### src/rtl/image_bus_master_pkg.sv
`default_nettype none
// ============================================================================
//  Module   : image_bus_master_pkg
//  Purpose  : Shared definitions for the process-image bus master: FSM state
//             encoding, LEN decode (code 0 = full block) and the address /
//             block-size defaults shared with the semaphore bit memory and
//             the bit CPU.
//  Ports    : none (package)
//  Revision : 1.0 - initial release
// ============================================================================
package image_bus_master_pkg;

    // Defaults shared with the semaphore memory and bit CPU
    localparam int C_AW_DEFAULT = 12;
    localparam int C_NB_DEFAULT = 16;

    // LEN code that selects a full NB-bit block
    localparam int C_LEN_FULL_CODE = 0;

    // FSM encoding (VREQ/VCAP only reachable with the verify pass built in)
    localparam int C_STATE_W = 3;
    typedef logic [C_STATE_W-1:0] state_t;

    localparam state_t S_IDLE = 3'd0;
    localparam state_t S_WREQ = 3'd1;
    localparam state_t S_RREQ = 3'd2;
    localparam state_t S_RCAP = 3'd3;
    localparam state_t S_FIN  = 3'd4;
    localparam state_t S_VREQ = 3'd5;
    localparam state_t S_VCAP = 3'd6;

    // Bit count of a block: code 0 (and anything beyond NB) means NB bits
    function automatic int decode_len(input int len, input int nb);
        if (len == C_LEN_FULL_CODE || len > nb) begin
            return nb;
        end
        return len;
    endfunction

endpackage
`default_nettype wire

### src/rtl/image_bus_master_addr_gen.sv
`default_nettype none
// ============================================================================
//  Module   : img_bus_addr_gen
//  Purpose  : Bit index counter and address generator shared by the write,
//             read and verify phases. Address = base + idx, wrapping modulo
//             2^AW.
//  Ports    : clk, rst      - clock / synchronous active-high reset
//             clear         - force idx to 0 (priority over advance)
//             advance       - step idx by one
//             base          - first bit address of the block
//             last_idx      - index of the final bit of the block
//             idx, addr     - current bit index and bit address
//             is_last       - current idx is the final bit
//  Revision : 1.0 - initial release
// ============================================================================
module img_bus_addr_gen #(
    parameter int AW = 12,
    parameter int IW = 4
) (
    input  logic          clk,
    input  logic          rst,
    input  logic          clear,
    input  logic          advance,
    input  logic [AW-1:0] base,
    input  logic [IW-1:0] last_idx,
    output logic [IW-1:0] idx,
    output logic [AW-1:0] addr,
    output logic          is_last
);

    logic [IW-1:0] r_idx;

    always_ff @(posedge clk) begin
        if (rst) begin
            r_idx <= '0;
        end else if (clear) begin
            r_idx <= '0;
        end else if (advance) begin
            r_idx <= r_idx + IW'(1);
        end
    end

    // Natural AW-bit overflow gives the modulo-2^AW wrap
    assign addr    = base + AW'(r_idx);
    assign idx     = r_idx;
    assign is_last = (r_idx == last_idx);

endmodule
`default_nettype wire

### src/rtl/image_bus_master.sv
`default_nettype none
// ============================================================================
//  Module   : image_bus_master
//  Purpose  : Copies a block of 1..NB process-image bits between a bit-address
//             window of the shared semaphore bit memory and a parallel
//             register pair, driving the bit-CPU style A/DO/WE/OE lines and
//             stalling on M_RDY.
//  Ports    : CLK/CLR           - clock / synchronous active-high reset
//             START/DIR/BASE/LEN/PAR_IN - block request (latched on START)
//             PAR_OUT           - read result register
//             BUSY/DONE/ERR     - status (ERR = verify mismatch, sticky)
//             M_A/M_DO/M_WE/M_OE/M_DI/M_RDY - memory port
//  Config   : IMG_BUS_VERIFY_EN - adds a read-back verify pass after every
//             write block; without it ERR is constant 0.
//  Revision : 1.0 - initial release
// ============================================================================
module image_bus_master
    import image_bus_master_pkg::*;
#(
    parameter int AW = C_AW_DEFAULT,
    parameter int NB = C_NB_DEFAULT
) (
    input  logic                 CLK,
    input  logic                 CLR,
    input  logic                 START,
    input  logic                 DIR,
    input  logic [AW-1:0]        BASE,
    input  logic [$clog2(NB):0]  LEN,
    input  logic [NB-1:0]        PAR_IN,
    output logic [NB-1:0]        PAR_OUT,
    output logic                 BUSY,
    output logic                 DONE,
    output logic                 ERR,
    output logic [AW-1:0]        M_A,
    output logic                 M_DO,
    output logic                 M_WE,
    output logic                 M_OE,
    input  logic                 M_DI,
    input  logic                 M_RDY
);

    localparam int IW = $clog2(NB);

    state_t        r_state;
    state_t        w_state_nxt;
    logic [AW-1:0] r_base;
    logic [NB-1:0] r_par_in;
    logic [NB-1:0] r_mask;
    logic [NB-1:0] r_shadow;
    logic [NB-1:0] r_par_out;
    logic [IW-1:0] r_last;

    int            w_len_cnt;
    logic [IW-1:0] w_last;
    logic [NB-1:0] w_mask;
    logic [NB-1:0] w_shadow_nxt;
    logic [IW-1:0] w_idx;
    logic [AW-1:0] w_addr;
    logic          w_is_last;
    logic          w_clear;
    logic          w_advance;
    logic          w_start_ok;

    assign w_start_ok = (r_state == S_IDLE) && START;

    // ---------------------------------------------------------------- LEN
    always_comb begin
        w_len_cnt = decode_len(int'(LEN), NB);
        w_last    = IW'(w_len_cnt - 1);
        for (int i = 0; i < NB; i++) begin
            w_mask[i] = (i < w_len_cnt);
        end
    end

    // ------------------------------------------------------ address / idx
    // idx is parked at 0 while idle and rewound when the write phase hands
    // over to the verify pass.
    assign w_clear   = (r_state == S_IDLE) ||
                       ((r_state == S_WREQ) && M_RDY && w_is_last);
    assign w_advance = ((r_state == S_WREQ) && M_RDY) ||
                       (r_state == S_RCAP) || (r_state == S_VCAP);

    img_bus_addr_gen #(
        .AW (AW),
        .IW (IW)
    ) u_addr_gen (
        .clk      (CLK),
        .rst      (CLR),
        .clear    (w_clear),
        .advance  (w_advance),
        .base     (r_base),
        .last_idx (r_last),
        .idx      (w_idx),
        .addr     (w_addr),
        .is_last  (w_is_last)
    );

    // ----------------------------------------------------- state register
    always_ff @(posedge CLK) begin
        if (CLR) begin
            r_state <= S_IDLE;
        end else begin
            r_state <= w_state_nxt;
        end
    end

    // ---------------------------------------------------------- next state
    always_comb begin
        w_state_nxt = r_state;
        case (r_state)
            S_IDLE: begin
                if (START) begin
                    w_state_nxt = DIR ? S_WREQ : S_RREQ;
                end
            end
            S_WREQ: begin
                if (M_RDY && w_is_last) begin
`ifdef IMG_BUS_VERIFY_EN
                    w_state_nxt = S_VREQ;
`else
                    w_state_nxt = S_FIN;
`endif
                end
            end
            S_RREQ: begin
                if (M_RDY) begin
                    w_state_nxt = S_RCAP;
                end
            end
            S_RCAP: begin
                w_state_nxt = w_is_last ? S_FIN : S_RREQ;
            end
`ifdef IMG_BUS_VERIFY_EN
            S_VREQ: begin
                if (M_RDY) begin
                    w_state_nxt = S_VCAP;
                end
            end
            S_VCAP: begin
                w_state_nxt = w_is_last ? S_FIN : S_VREQ;
            end
`endif
            S_FIN:   w_state_nxt = S_IDLE;
            default: w_state_nxt = S_IDLE;
        endcase
    end

    // ------------------------------------------------------- output decode
    always_comb begin
        M_WE = 1'b0;
        M_OE = 1'b0;
        M_DO = 1'b0;
        DONE = 1'b0;
        BUSY = (r_state != S_IDLE);
        M_A  = w_addr;
        case (r_state)
            S_WREQ: begin
                M_WE = 1'b1;
                M_DO = r_par_in[w_idx];
            end
            S_RREQ, S_VREQ: M_OE = 1'b1;
            S_FIN:          DONE = 1'b1;
            default: ;
        endcase
    end

    // ------------------------------------------------------------ datapath
    always_comb begin
        w_shadow_nxt        = r_shadow;
        w_shadow_nxt[w_idx] = M_DI;
    end

    always_ff @(posedge CLK) begin
        if (CLR) begin
            r_base    <= '0;
            r_par_in  <= '0;
            r_mask    <= '0;
            r_last    <= '0;
            r_shadow  <= '0;
            r_par_out <= '0;
        end else begin
            if (w_start_ok) begin
                r_base   <= BASE;
                r_par_in <= PAR_IN;
                r_mask   <= w_mask;
                r_last   <= w_last;
            end
            if (r_state == S_RCAP) begin
                r_shadow <= w_shadow_nxt;
                // Final capture merges straight into PAR_OUT so the result
                // is visible while DONE is high; bits past LEN are kept.
                if (w_is_last) begin
                    r_par_out <= (r_par_out & ~r_mask) | (w_shadow_nxt & r_mask);
                end
            end
        end
    end

    assign PAR_OUT = r_par_out;

`ifdef IMG_BUS_VERIFY_EN
    logic r_err;

    always_ff @(posedge CLK) begin
        if (CLR) begin
            r_err <= 1'b0;
        end else if (w_start_ok) begin
            r_err <= 1'b0;
        end else if ((r_state == S_VCAP) && (M_DI != r_par_in[w_idx])) begin
            r_err <= 1'b1;
        end
    end

    assign ERR = r_err;
`else
    assign ERR = 1'b0;
`endif

endmodule
`default_nettype wire

### config.mk
export PLATFORM = ihp-sg13g2
export DESIGN_NAME = image_bus_master
export DESIGN_NICKNAME = d
export VERILOG_FILES = /design/src/rtl/image_bus_master_pkg.sv /design/src/rtl/image_bus_master_addr_gen.sv /design/src/rtl/image_bus_master.sv
export SDC_FILE = /design/constraint.sdc
export NUM_CORES = 1
export LEC_CHECK = 0
export BUFFER_PORTS_ARGS = -buffer_cell sg13g2_buf_2
export CORE_MARGIN = 24
export CORE_UTILIZATION = 38
export DETAILED_ROUTE_END_ITERATION = 10
export GPL_TIMING_DRIVEN = 0
export PLACE_DENSITY = 0.66
export SETUP_SLACK_MARGIN = 0.02
export SYNTH_ARGS = -nofsm -noshare
export SYNTH_HDL_FRONTEND = slang
export SYNTH_HIERARCHICAL = 1
export SYNTH_SLANG_ARGS = --single-unit
export TNS_END_PERCENT = 10
### constraint.sdc
create_clock -name CLK -period 1.6 [get_ports CLK]
set_clock_uncertainty 0.1 [all_clocks]
set_input_delay 0.24 -clock CLK [delete_from_list [all_inputs] [get_ports CLK]]
set_output_delay 0.24 -clock CLK [all_outputs]
set_load 0.1 [all_outputs]
==> results of run 1 <==
[power groups by stage]
stage	Sequential (W)	Clock [W]	Combinational [W]
2_1_floorplan	0.00323	0	0.000633
3_3_place_gp	0.00325	0	0.000828
3_5_place_dp	0.00325	0	0.000882
4_1_cts	0.00323	0.00225	0.000974
5_1_grt	0.00324	0.00233	0.00109
6_report	0.00323	0.00222	0.00101
[layout make-up]
cell class | count | area [um2] | share of cell area
Clock buffer | 17 | 749 | 0.0625
Multi-Input combinational cell | 394 | 4060 | 0.338
Tie cell | 87 | 631 | 0.0526
Clock inverter | 10 | 54.4 | 0.00454
Inverter | 22 | 127 | 0.0106
Buffer | 48 | 630 | 0.0525
Timing Repair Buffer | 132 | 1530 | 0.127
Sequential cell | 86 | 4220 | 0.352
[routing by layer]
metal,global-route usage,wire length (um),vias up
Metal5,0,9,-
Metal4,0.000889,878,2
Metal3,0.111,9030,129
Metal2,0.182,11300,2079
Metal1,-,-,2369
[synth_stat cells, drive strengths merged]
cell | count | area [um2]
dfrbpq | 86 | 4210
nand2 | 78 | 570
nor3 | 59 | 543
a21oi | 55 | 499
buf | 48 | 553
nor2 | 33 | 247
o21ai | 24 | 218
inv | 22 | 125
nor2b | 18 | 163
mux2 | 16 | 290
xor2 | 16 | 232
and4 | 14 | 203
nand3 | 14 | 127
nor4 | 11 | 142
nand2b | 9 | 81.6
nand4 | 9 | 98.0
xnor2 | 8 | 116
a221oi | 6 | 87.1
and2 | 6 | 54.4
or2 | 5 | 47.2
or3 | 4 | 52.6
and3 | 3 | 38.1
mux4 | 2 | 76.2
nand3b | 2 | 25.4
tiehi | 2 | 14.5
a22oi | 1 | 10.8
or4 | 1 | 14.5
tielo | 1 | 7.26
[registers in the layout, summed over array words and instances (netlist names)]
register and cells:
r_shadow 16, r_state 3, PAR_OUT 16, r_last 3, r_mask 16, u_addr_gen/idx 4, r_par_in 16, r_base 12
[worst max path at each step]
stage | to | startpoint | slack [ns] | depth (start not counted)
2_1_floorplan | M_A[10] | u_addr_gen/idx[1] | -0.23 | 6
3_3_place_gp | PAR_OUT[8] | u_addr_gen/idx[2] | -0.08 | 8
3_5_place_dp | PAR_OUT[11] | u_addr_gen/idx[2] | -0.53 | 11
4_1_cts | M_A[11] | u_addr_gen/idx[1] | -0.20 | 8
5_1_grt | M_A[3] | u_addr_gen/idx[1] | -0.32 | 8
6_report | M_A[4] | u_addr_gen/idx[1] | -0.22 | 8
[cells by family after synthesis]
family,Yosys count,synth area share
AOI/OAI and AO/OA,86,0.0921
xor gates and xnor gates,24,0.0394
buffers and inverters,70,0.0767
DFF,86,0.476
muxes,18,0.0414
other,3,0.00246
and+or+nand+nor,266,0.272
[through the flow]
| step | total power, W | utilization |
|---|---|---|
| after floorplan | 0.00386 | - |
| after global placement | 0.00407 | 0.449 |
| after detailed placement | 0.00413 | 0.460 |
| after CTS | 0.00645 | 0.521 |
| after global routing | 0.00666 | 0.535 |
| final | 0.00646 | 0.535 |
[worst max-delay path: cells and delay by family, from the launching register on]
family | cells | cell delay, ns
AOI/OAI and AO/OA | 3 | 0.35
and+or+nand+nor | 1 | 0.12
xor gates and xnor gates | 1 | 0.17
buffers and inverters | 3 | 0.34
DFF | 1 | 0.20
[repair_timing]
action                                  in CTS  in global routing
setup buffers                                9                 13
hold endpoints to repair                    10                  0
endpoints found under the setup margin      45                 80
gates resized for setup                     60                 33
hold buffers                                 7                  0
pin swaps                                   13                 18
cloned                                       0                  0
==> results.cfg, run 1 <==
[timing]
tns_ns = -1.91
holdWs_ns = 0.0173
drv_fanout = 1
hold_viol_final = 0
layout_setup_ws_ns = -0.223
tightest_slew_ns = 0.300
layout_min_cycle_time_ns = 1.82
setup_violations = 10
drv_slew = 0
slew-limit-headroom = 0.880
min_period_over_period = 1.14
rsz0062_at_grt = yes
fmaxAchievable_ghz = 0.549

[power]
power.share.combinational = 0.157
p_leak_nw = 729
ir_drop_uv = 5580
internal_power_w = 0.00504
p_per_area_nw_per_um2 = 538
power.switching_w = 0.00141
p_seq_frac = 0.500
p_sw_frac = 0.219
clkPwrFrac = 0.343

[final_layout]
fin_cells = 796
final_cell_mix = tiehi, dfrbpq_1, buf_2, nand2_1, buf_1
finalInstanceArea_um2 = 12000
drive_above_1_share = 0.205
nNetsFinal = 827
nFillCells = 1280
final_common_cell = tiehi
areaGrowthSynthToFinish_pct = 35.6
diodes = 0

[synth]
synth.distinct_cells = 39
yosys_warnings = 4
synth_cells = 553
ys_ff_latch = 86
syn_avg_cell_area_um2 = 16.0
ys_seq_area_frac = 0.476
syn_area_um2 = 8850

[critical_path]
cp_data_required_time_ns = 1.26
end_kind = output pin
cp_common_cell = buf_8
crit-reg2reg-launch = u_addr_gen/idx[2]
r2r.worst_path.cells = 11
crit_chain = buf_8 -> a22oi_1 -> buf_1 -> o21ai_1 -> nand2b_1 -> a21oi_2 -> xor2_1 -> buf_8
slowest_stage = dfrbpq_2
path_class = register to output pin
start_kind = register
critPathMaxFanout = 5
regToRegEndpoint = PAR_OUT[13]
slowest_delay_ns = 0.20
cp.arrival_ns = 1.48
reg2reg_slack_ns = 0.04

[placement]
dpl_cell_area_um2 = 10300
dp.cells = 740
post-place-ws_ns = -0.525
gp_congestion = 0.517
io_buffers = 68
hpwl_um = 16400

[outcome]
violations = fanout limit, setup timing
outcome = finished with violations

[global_route]
grt_first_pass_wirelength_um = 32000
track_usage = 0.0715
antenna_found_initial = 0
grt_max_degree = 17
grt_pass1_vias = 4720
grt-ovfl-total = 0

[floorplanning]
tap_cells = 0
fp.dieH_um = 201
initial_core_util = 0.394
fp.dieW_um = 201
ios = 73
num_rows = 39
core-area_um2 = 22400
die_area_um2 = 40200

[detailed_routing]
ant_nets = 0
drt_iter0_drc = 274
drt_first_pass_iters = 4
via_count = 4579
wirelength_um = 21200
viasPerCell = 5.75
wire_per_inst_um = 26.6
drc = 0

[min_path]
hp-class = primary input to register
min-delay-start = BASE[3]
hold_depth = 3
min_delay_worst_endpoint = r_base[3]

[cts]
clk_path_buf_depth = 2
htree_levels = 4
root_buffer = buf_8
clk_latency_ns = 0.30
clkTransAtPathRegs_ns = 0.03
cts_tree = built
cts_sinks = 86
cts_buffers = 17

[run]
maxCapViolations = 0
Power figures use the tool's default switching activity.
==> run 2: changes to the inputs <==
--- a/config.mk
+++ b/config.mk
@@ -5,12 +5,12 @@
 export SDC_FILE = /design/constraint.sdc
 export NUM_CORES = 1
 export LEC_CHECK = 0
-export BUFFER_PORTS_ARGS = -buffer_cell sg13g2_buf_2
 export CORE_MARGIN = 24
 export CORE_UTILIZATION = 38
 export DETAILED_ROUTE_END_ITERATION = 10
+export DONT_BUFFER_PORTS = 1
 export GPL_TIMING_DRIVEN = 0
-export PLACE_DENSITY = 0.66
+export PLACE_DENSITY = 0.63
 export SETUP_SLACK_MARGIN = 0.02
 export SYNTH_ARGS = -nofsm -noshare
 export SYNTH_HDL_FRONTEND = slang
==> results.cfg, run 2 (same netlist as run 1, synthesis figures left out) <==
[detailed_routing]
via_count = 4321
viasPerCell = 5.78
drt_first_pass_iters = 4
wirelength_um = 20300
wl_metal2_um = 10600
ant_nets = 0
wl_metal3_um = 9110
drt_iter0_drc = 211
dr.max_layer_used = Metal5
wire_per_inst_um = 27.2
wl_metal4_um = 619
drc = 0

[timing]
tns_ns = -6.85
layout_setup_ws_ns = -0.545
min_period_over_period = 1.34
drv_slew = 0
tightest_slew_ns = 1.04
slew-limit-headroom = 0.586
hold_viol_final = 0
setup_violations = 22
holdWs_ns = 0.0357
drv_fanout = 1
fmaxAchievable_ghz = 0.466
layout_min_cycle_time_ns = 2.14
rsz0062_at_grt = yes

[global_route]
antenna_found_initial = 0
grt_max_degree = 17
grt-ovfl-total = 0
grt_pass1_vias = 4449
track_usage = 0.0690
grt_first_pass_wirelength_um = 30900

[final_layout]
drive_above_1_share = 0.142
finalInstanceArea_um2 = 11600
areaGrowthSynthToFinish_pct = 31.6
final_common_cell = tiehi
diodes = 0
final_cell_mix = tiehi, dfrbpq_1, nand2_1, buf_1
nNetsFinal = 778
nFillCells = 1283

[critical_path]
reg2reg_slack_ns = -0.12
start_kind = register
cp.arrival_ns = 1.80
end_kind = output pin
path_class = register to output pin
critPathMaxFanout = 7
cp_data_required_time_ns = 1.26

[floorplanning]
core-area_um2 = 22400
fp.dieW_um = 201
ios = 73
initial_core_util = 0.394
num_rows = 39
fp.dieH_um = 201
tap_cells = 0
die_area_um2 = 40200

[run]
maxCapViolations = 0

[power]
clkPwrFrac = 0.346
p_per_area_nw_per_um2 = 549
power.switching_w = 0.00139
ir_drop_uv = 6730
power.share.combinational = 0.147
p_sw_frac = 0.218
p_leak_nw = 748
p_seq_frac = 0.507
internal_power_w = 0.00500
fin_total_pwr_w = 0.00640

[cts]
root_buffer = buf_8
htree_levels = 4
cts_buffers = 17
clk_latency_ns = 0.30
cts_tree = built
cts_sinks = 86
clkTransAtPathRegs_ns = 0.03
clk_path_buf_depth = 2

[min_path]
hp-class = primary input to register

[placement]
io_buffers = 0
gp_congestion = 0.516
hpwl_um = 15900
dpl_cell_area_um2 = 9710

[outcome]
violations = fanout limit, setup timing
outcome = finished with violations
-- run 2: changes by cell type in the layout (fill, tap and decap cells not counted), moves of 4 or more --
| cell | change |
|---|---|
| buf_2 | -64 |
| dlygate4sd3_1 | +25 |
| buf_8 | -7 |
| dfrbpq_1 | -7 |
| dfrbpq_2 | +7 |
| a21oi_1 | -4 |
| a21oi_2 | +4 |
-- run 2: through the flow --
stage	worst slack, ns	utilization	cells
4_1_cts	-0.565	0.507	736
3_3_place_gp	-0.393	0.422	637
6_report	-0.545	0.519	747
2_1_floorplan	-0.234	-	637
5_1_grt	-0.614	0.519	747
3_5_place_dp	-0.693	0.433	671
-- run 2: worst max-delay path, stage by stage, from the launching register on --
cell      delay (ns)
dfrbpq_2        0.20
buf_8           0.08
a22oi_1         0.12
nor4_2          0.14
nor4_2          0.07
buf_8           0.09
nor3_2          0.10
xor2_1          0.70
-- run 2: final cells by class --
type	count	area, um2	area share
sequential	86	4230	0.363
multi-input combinational	394	4100	0.352
timing repair buffer	83	1140	0.0979
clock buffer	17	749	0.0644
tie	87	631	0.0542
buffer	48	608	0.0522
inverter	22	129	0.0111
clock inverter	10	54.4	0.00468
-- run 2: routing by layer --
metal   GRT usage  vias to the layer above
Metal5          0                        -
Metal2      0.169                     1960
Metal1          -                     2268
Metal4          0                        2
Metal3      0.113                       91
-- run 2: what timing repair did --
action	4_1_cts	5_1_grt
hold endpoints to repair	35	0
endpoints found under the setup margin	66	64
hold buffers	32	0
gates resized for setup	59	28
setup buffers	6	10
pin swaps	20	7
-- run 2: worst paths after layout --
kind / startpoint / endpoint / cells past startpoint
worst max-delay path: u_addr_gen/idx[1] / M_A[11] / 7
worst min-delay path: LEN[3] / r_mask[8] / 3
worst max register to register: u_addr_gen/idx[1] / PAR_OUT[3] / 12
worst min register to register: r_par_in[15] / r_par_in[15] / 2
-- run 2: power by group through the flow --
stage          Combinational, W  Clock (W)  Sequential [W]
6_report               0.000943    0.00221         0.00324
3_3_place_gp           0.000751          0         0.00326
2_1_floorplan          0.000633          0         0.00323
4_1_cts                0.000901    0.00225         0.00324
3_5_place_dp           0.000802          0         0.00326
5_1_grt                 0.00102    0.00234         0.00326
==> run 3: changes to the inputs <==
--- a/config.mk
+++ b/config.mk
@@ -6,11 +6,11 @@
 export NUM_CORES = 1
 export LEC_CHECK = 0
 export CORE_MARGIN = 24
-export CORE_UTILIZATION = 38
+export CORE_UTILIZATION = 25
 export DETAILED_ROUTE_END_ITERATION = 10
 export DONT_BUFFER_PORTS = 1
 export GPL_TIMING_DRIVEN = 0
-export PLACE_DENSITY = 0.63
+export PLACE_DENSITY = 0.48
 export SETUP_SLACK_MARGIN = 0.02
 export SYNTH_ARGS = -nofsm -noshare
 export SYNTH_HDL_FRONTEND = slang
==> results.cfg, run 3 (same netlist as run 1, synthesis figures left out) <==
[outcome]
outcome = finished with violations
violations = fanout limit, setup timing

[critical_path]
r2r.worst_path.cells = 12
cp.arrival_ns = 1.83
cp_data_required_time_ns = 1.26
regToRegEndpoint = PAR_OUT[6]
start_kind = register
slowest_stage = xor2_1
critPathMaxFanout = 4
crit_chain = buf_8 -> a22oi_1 -> buf_1 -> o21ai_1 -> nand2b_1 -> a21oi_2 -> xor2_1
slowest_delay_ns = 0.71
reg2reg_slack_ns = -0.09
end_kind = output pin
path_class = register to output pin
crit-reg2reg-launch = u_addr_gen/idx[1]

[floorplanning]
fp.dieW_um = 236
num_rows = 49
core-area_um2 = 34800
fp.dieH_um = 236
initial_core_util = 0.255
die_area_um2 = 55800
ios = 73
tap_cells = 0

[placement]
hpwl_um = 17800
gp_congestion = 0.509
io_buffers = 0
post-place-ws_ns = -0.764

[global_route]
grt_first_pass_wirelength_um = 32700
grt_max_degree = 17
grt-ovfl-total = 0
antenna_found_initial = 0
track_usage = 0.0532
grt_pass1_vias = 4486

[final_layout]
nFillCells = 2281
nNetsFinal = 766
final_cell_mix = tiehi, dfrbpq_1, nand2_1, a21oi_1, nor3_1
drive_above_1_share = 0.128
finalCoreUtilization = 0.329
multi_input_area_um2 = 4060
final_common_cell = tiehi
regArea_um2 = 4220
areaGrowthSynthToFinish_pct = 29.3
diodes = 0

[detailed_routing]
viasPerCell = 5.67
drc = 0
wire_per_inst_um = 29.5
via_count = 4167
wirelength_um = 21700
drt_iter0_drc = 86
drt_first_pass_iters = 4
ant_nets = 0

[cts]
cts_buffers = 17
htree_levels = 4
cts_tree = built
cts_sinks = 86
clk_path_buf_depth = 2
root_buffer = buf_8
clk_latency_ns = 0.29
clkTransAtPathRegs_ns = 0.03

[timing]
tns_ns = -6.68
drv_fanout = 1
layout_setup_ws_ns = -0.575
min_period_over_period = 1.36
layout_min_cycle_time_ns = 2.17
drv_slew = 0
tightest_slew_ns = 1.07
hold_viol_final = 0
holdWs_ns = 0.0366
setup_violations = 21
rsz0062_at_grt = yes
fmaxAchievable_ghz = 0.460
slew-limit-headroom = 0.575

[min_path]
min-delay-start = M_RDY
hold_depth = 2
min_delay_worst_endpoint = r_state[2]
hp-class = primary input to register

[run]
maxCapViolations = 0

[power]
p_per_area_nw_per_um2 = 557
ir_drop_uv = 9190
p_leak_nw = 1520
run 3: cell types whose count changed in the layout (fill, tap and decap cells not counted), sizes merged:
cell and change:
buf -11, dlygate4sd3 -1
run 3: worst max-delay path: cells and delay by family, from the launching register on:
kind / cells / cell delay [ns]
buffers and inverters: 2 / 0.18
flip-flops: 1 / 0.19
XOR/XNOR: 1 / 0.71
AO/OA/AOI/OAI: 3 / 0.33
AND/OR/NAND/NOR: 1 / 0.12
run 3: timing repair:
item / 4_1_cts / 5_1_grt
gates resized for setup: 54 / 15
setup buffers: 3 / 2
pin swaps: 21 / 9
endpoints found under the hold margin: 34 / 0
endpoints found under the setup margin: 76 / 66
gates cloned: 0 / 0
hold buffers: 31 / 0
run 3: routing by layer:
layer	track usage	wire length, um	vias up
Metal1	-	-	2239
Metal2	0.125	11200	1873
Metal3	0.0914	10300	55
Metal4	0	196	0
Metal5	0	0	-
run 3: how the worst max path moves through the flow:
| stage | to | from | cells past startpoint | slack (ns) |
|---|---|---|---|---|
| floorplan | M_A[10] | u_addr_gen/idx[1] | 6 | -0.23 |
| global placement | M_A[11] | u_addr_gen/idx[2] | 5 | -0.44 |
| detailed placement | M_DO | u_addr_gen/idx[1] | 8 | -0.76 |
| CTS | M_A[11] | u_addr_gen/idx[3] | 7 | -0.61 |
| global route | M_A[11] | u_addr_gen/idx[1] | 7 | -0.71 |
| finish | M_A[4] | u_addr_gen/idx[1] | 7 | -0.57 |
run 3: area by class of cell:
class	instances	share of cell area
clock inverters	10	0.00476
multi-input cells	394	0.355
tie cells	87	0.0552
clock buffers	17	0.0655
flip-flops and latches	86	0.369
plain buffers	48	0.0511
inverters	22	0.0113
repair buffers	71	0.0880
run 3: metrics by stage:
stage / area, um2 / total power [W] / instances
after floorplan: 9460 / 0.00386 / 637
after global placement: 9460 / 0.00403 / 637
after detailed placement: 9710 / 0.00408 / 672
after CTS: 11300 / 0.00642 / 733
after global routing: 11400 / 0.00660 / 735
final: 11400 / 0.00638 / 735
run 3: power breakdown:
part / total, W / internal, W / switching (W)
Sequential: 0.00324 / 0.00314 / 0.000101
Combinational: 0.000921 / 0.000331 / 0.000590
Clock: 0.00222 / 0.00151 / 0.000704
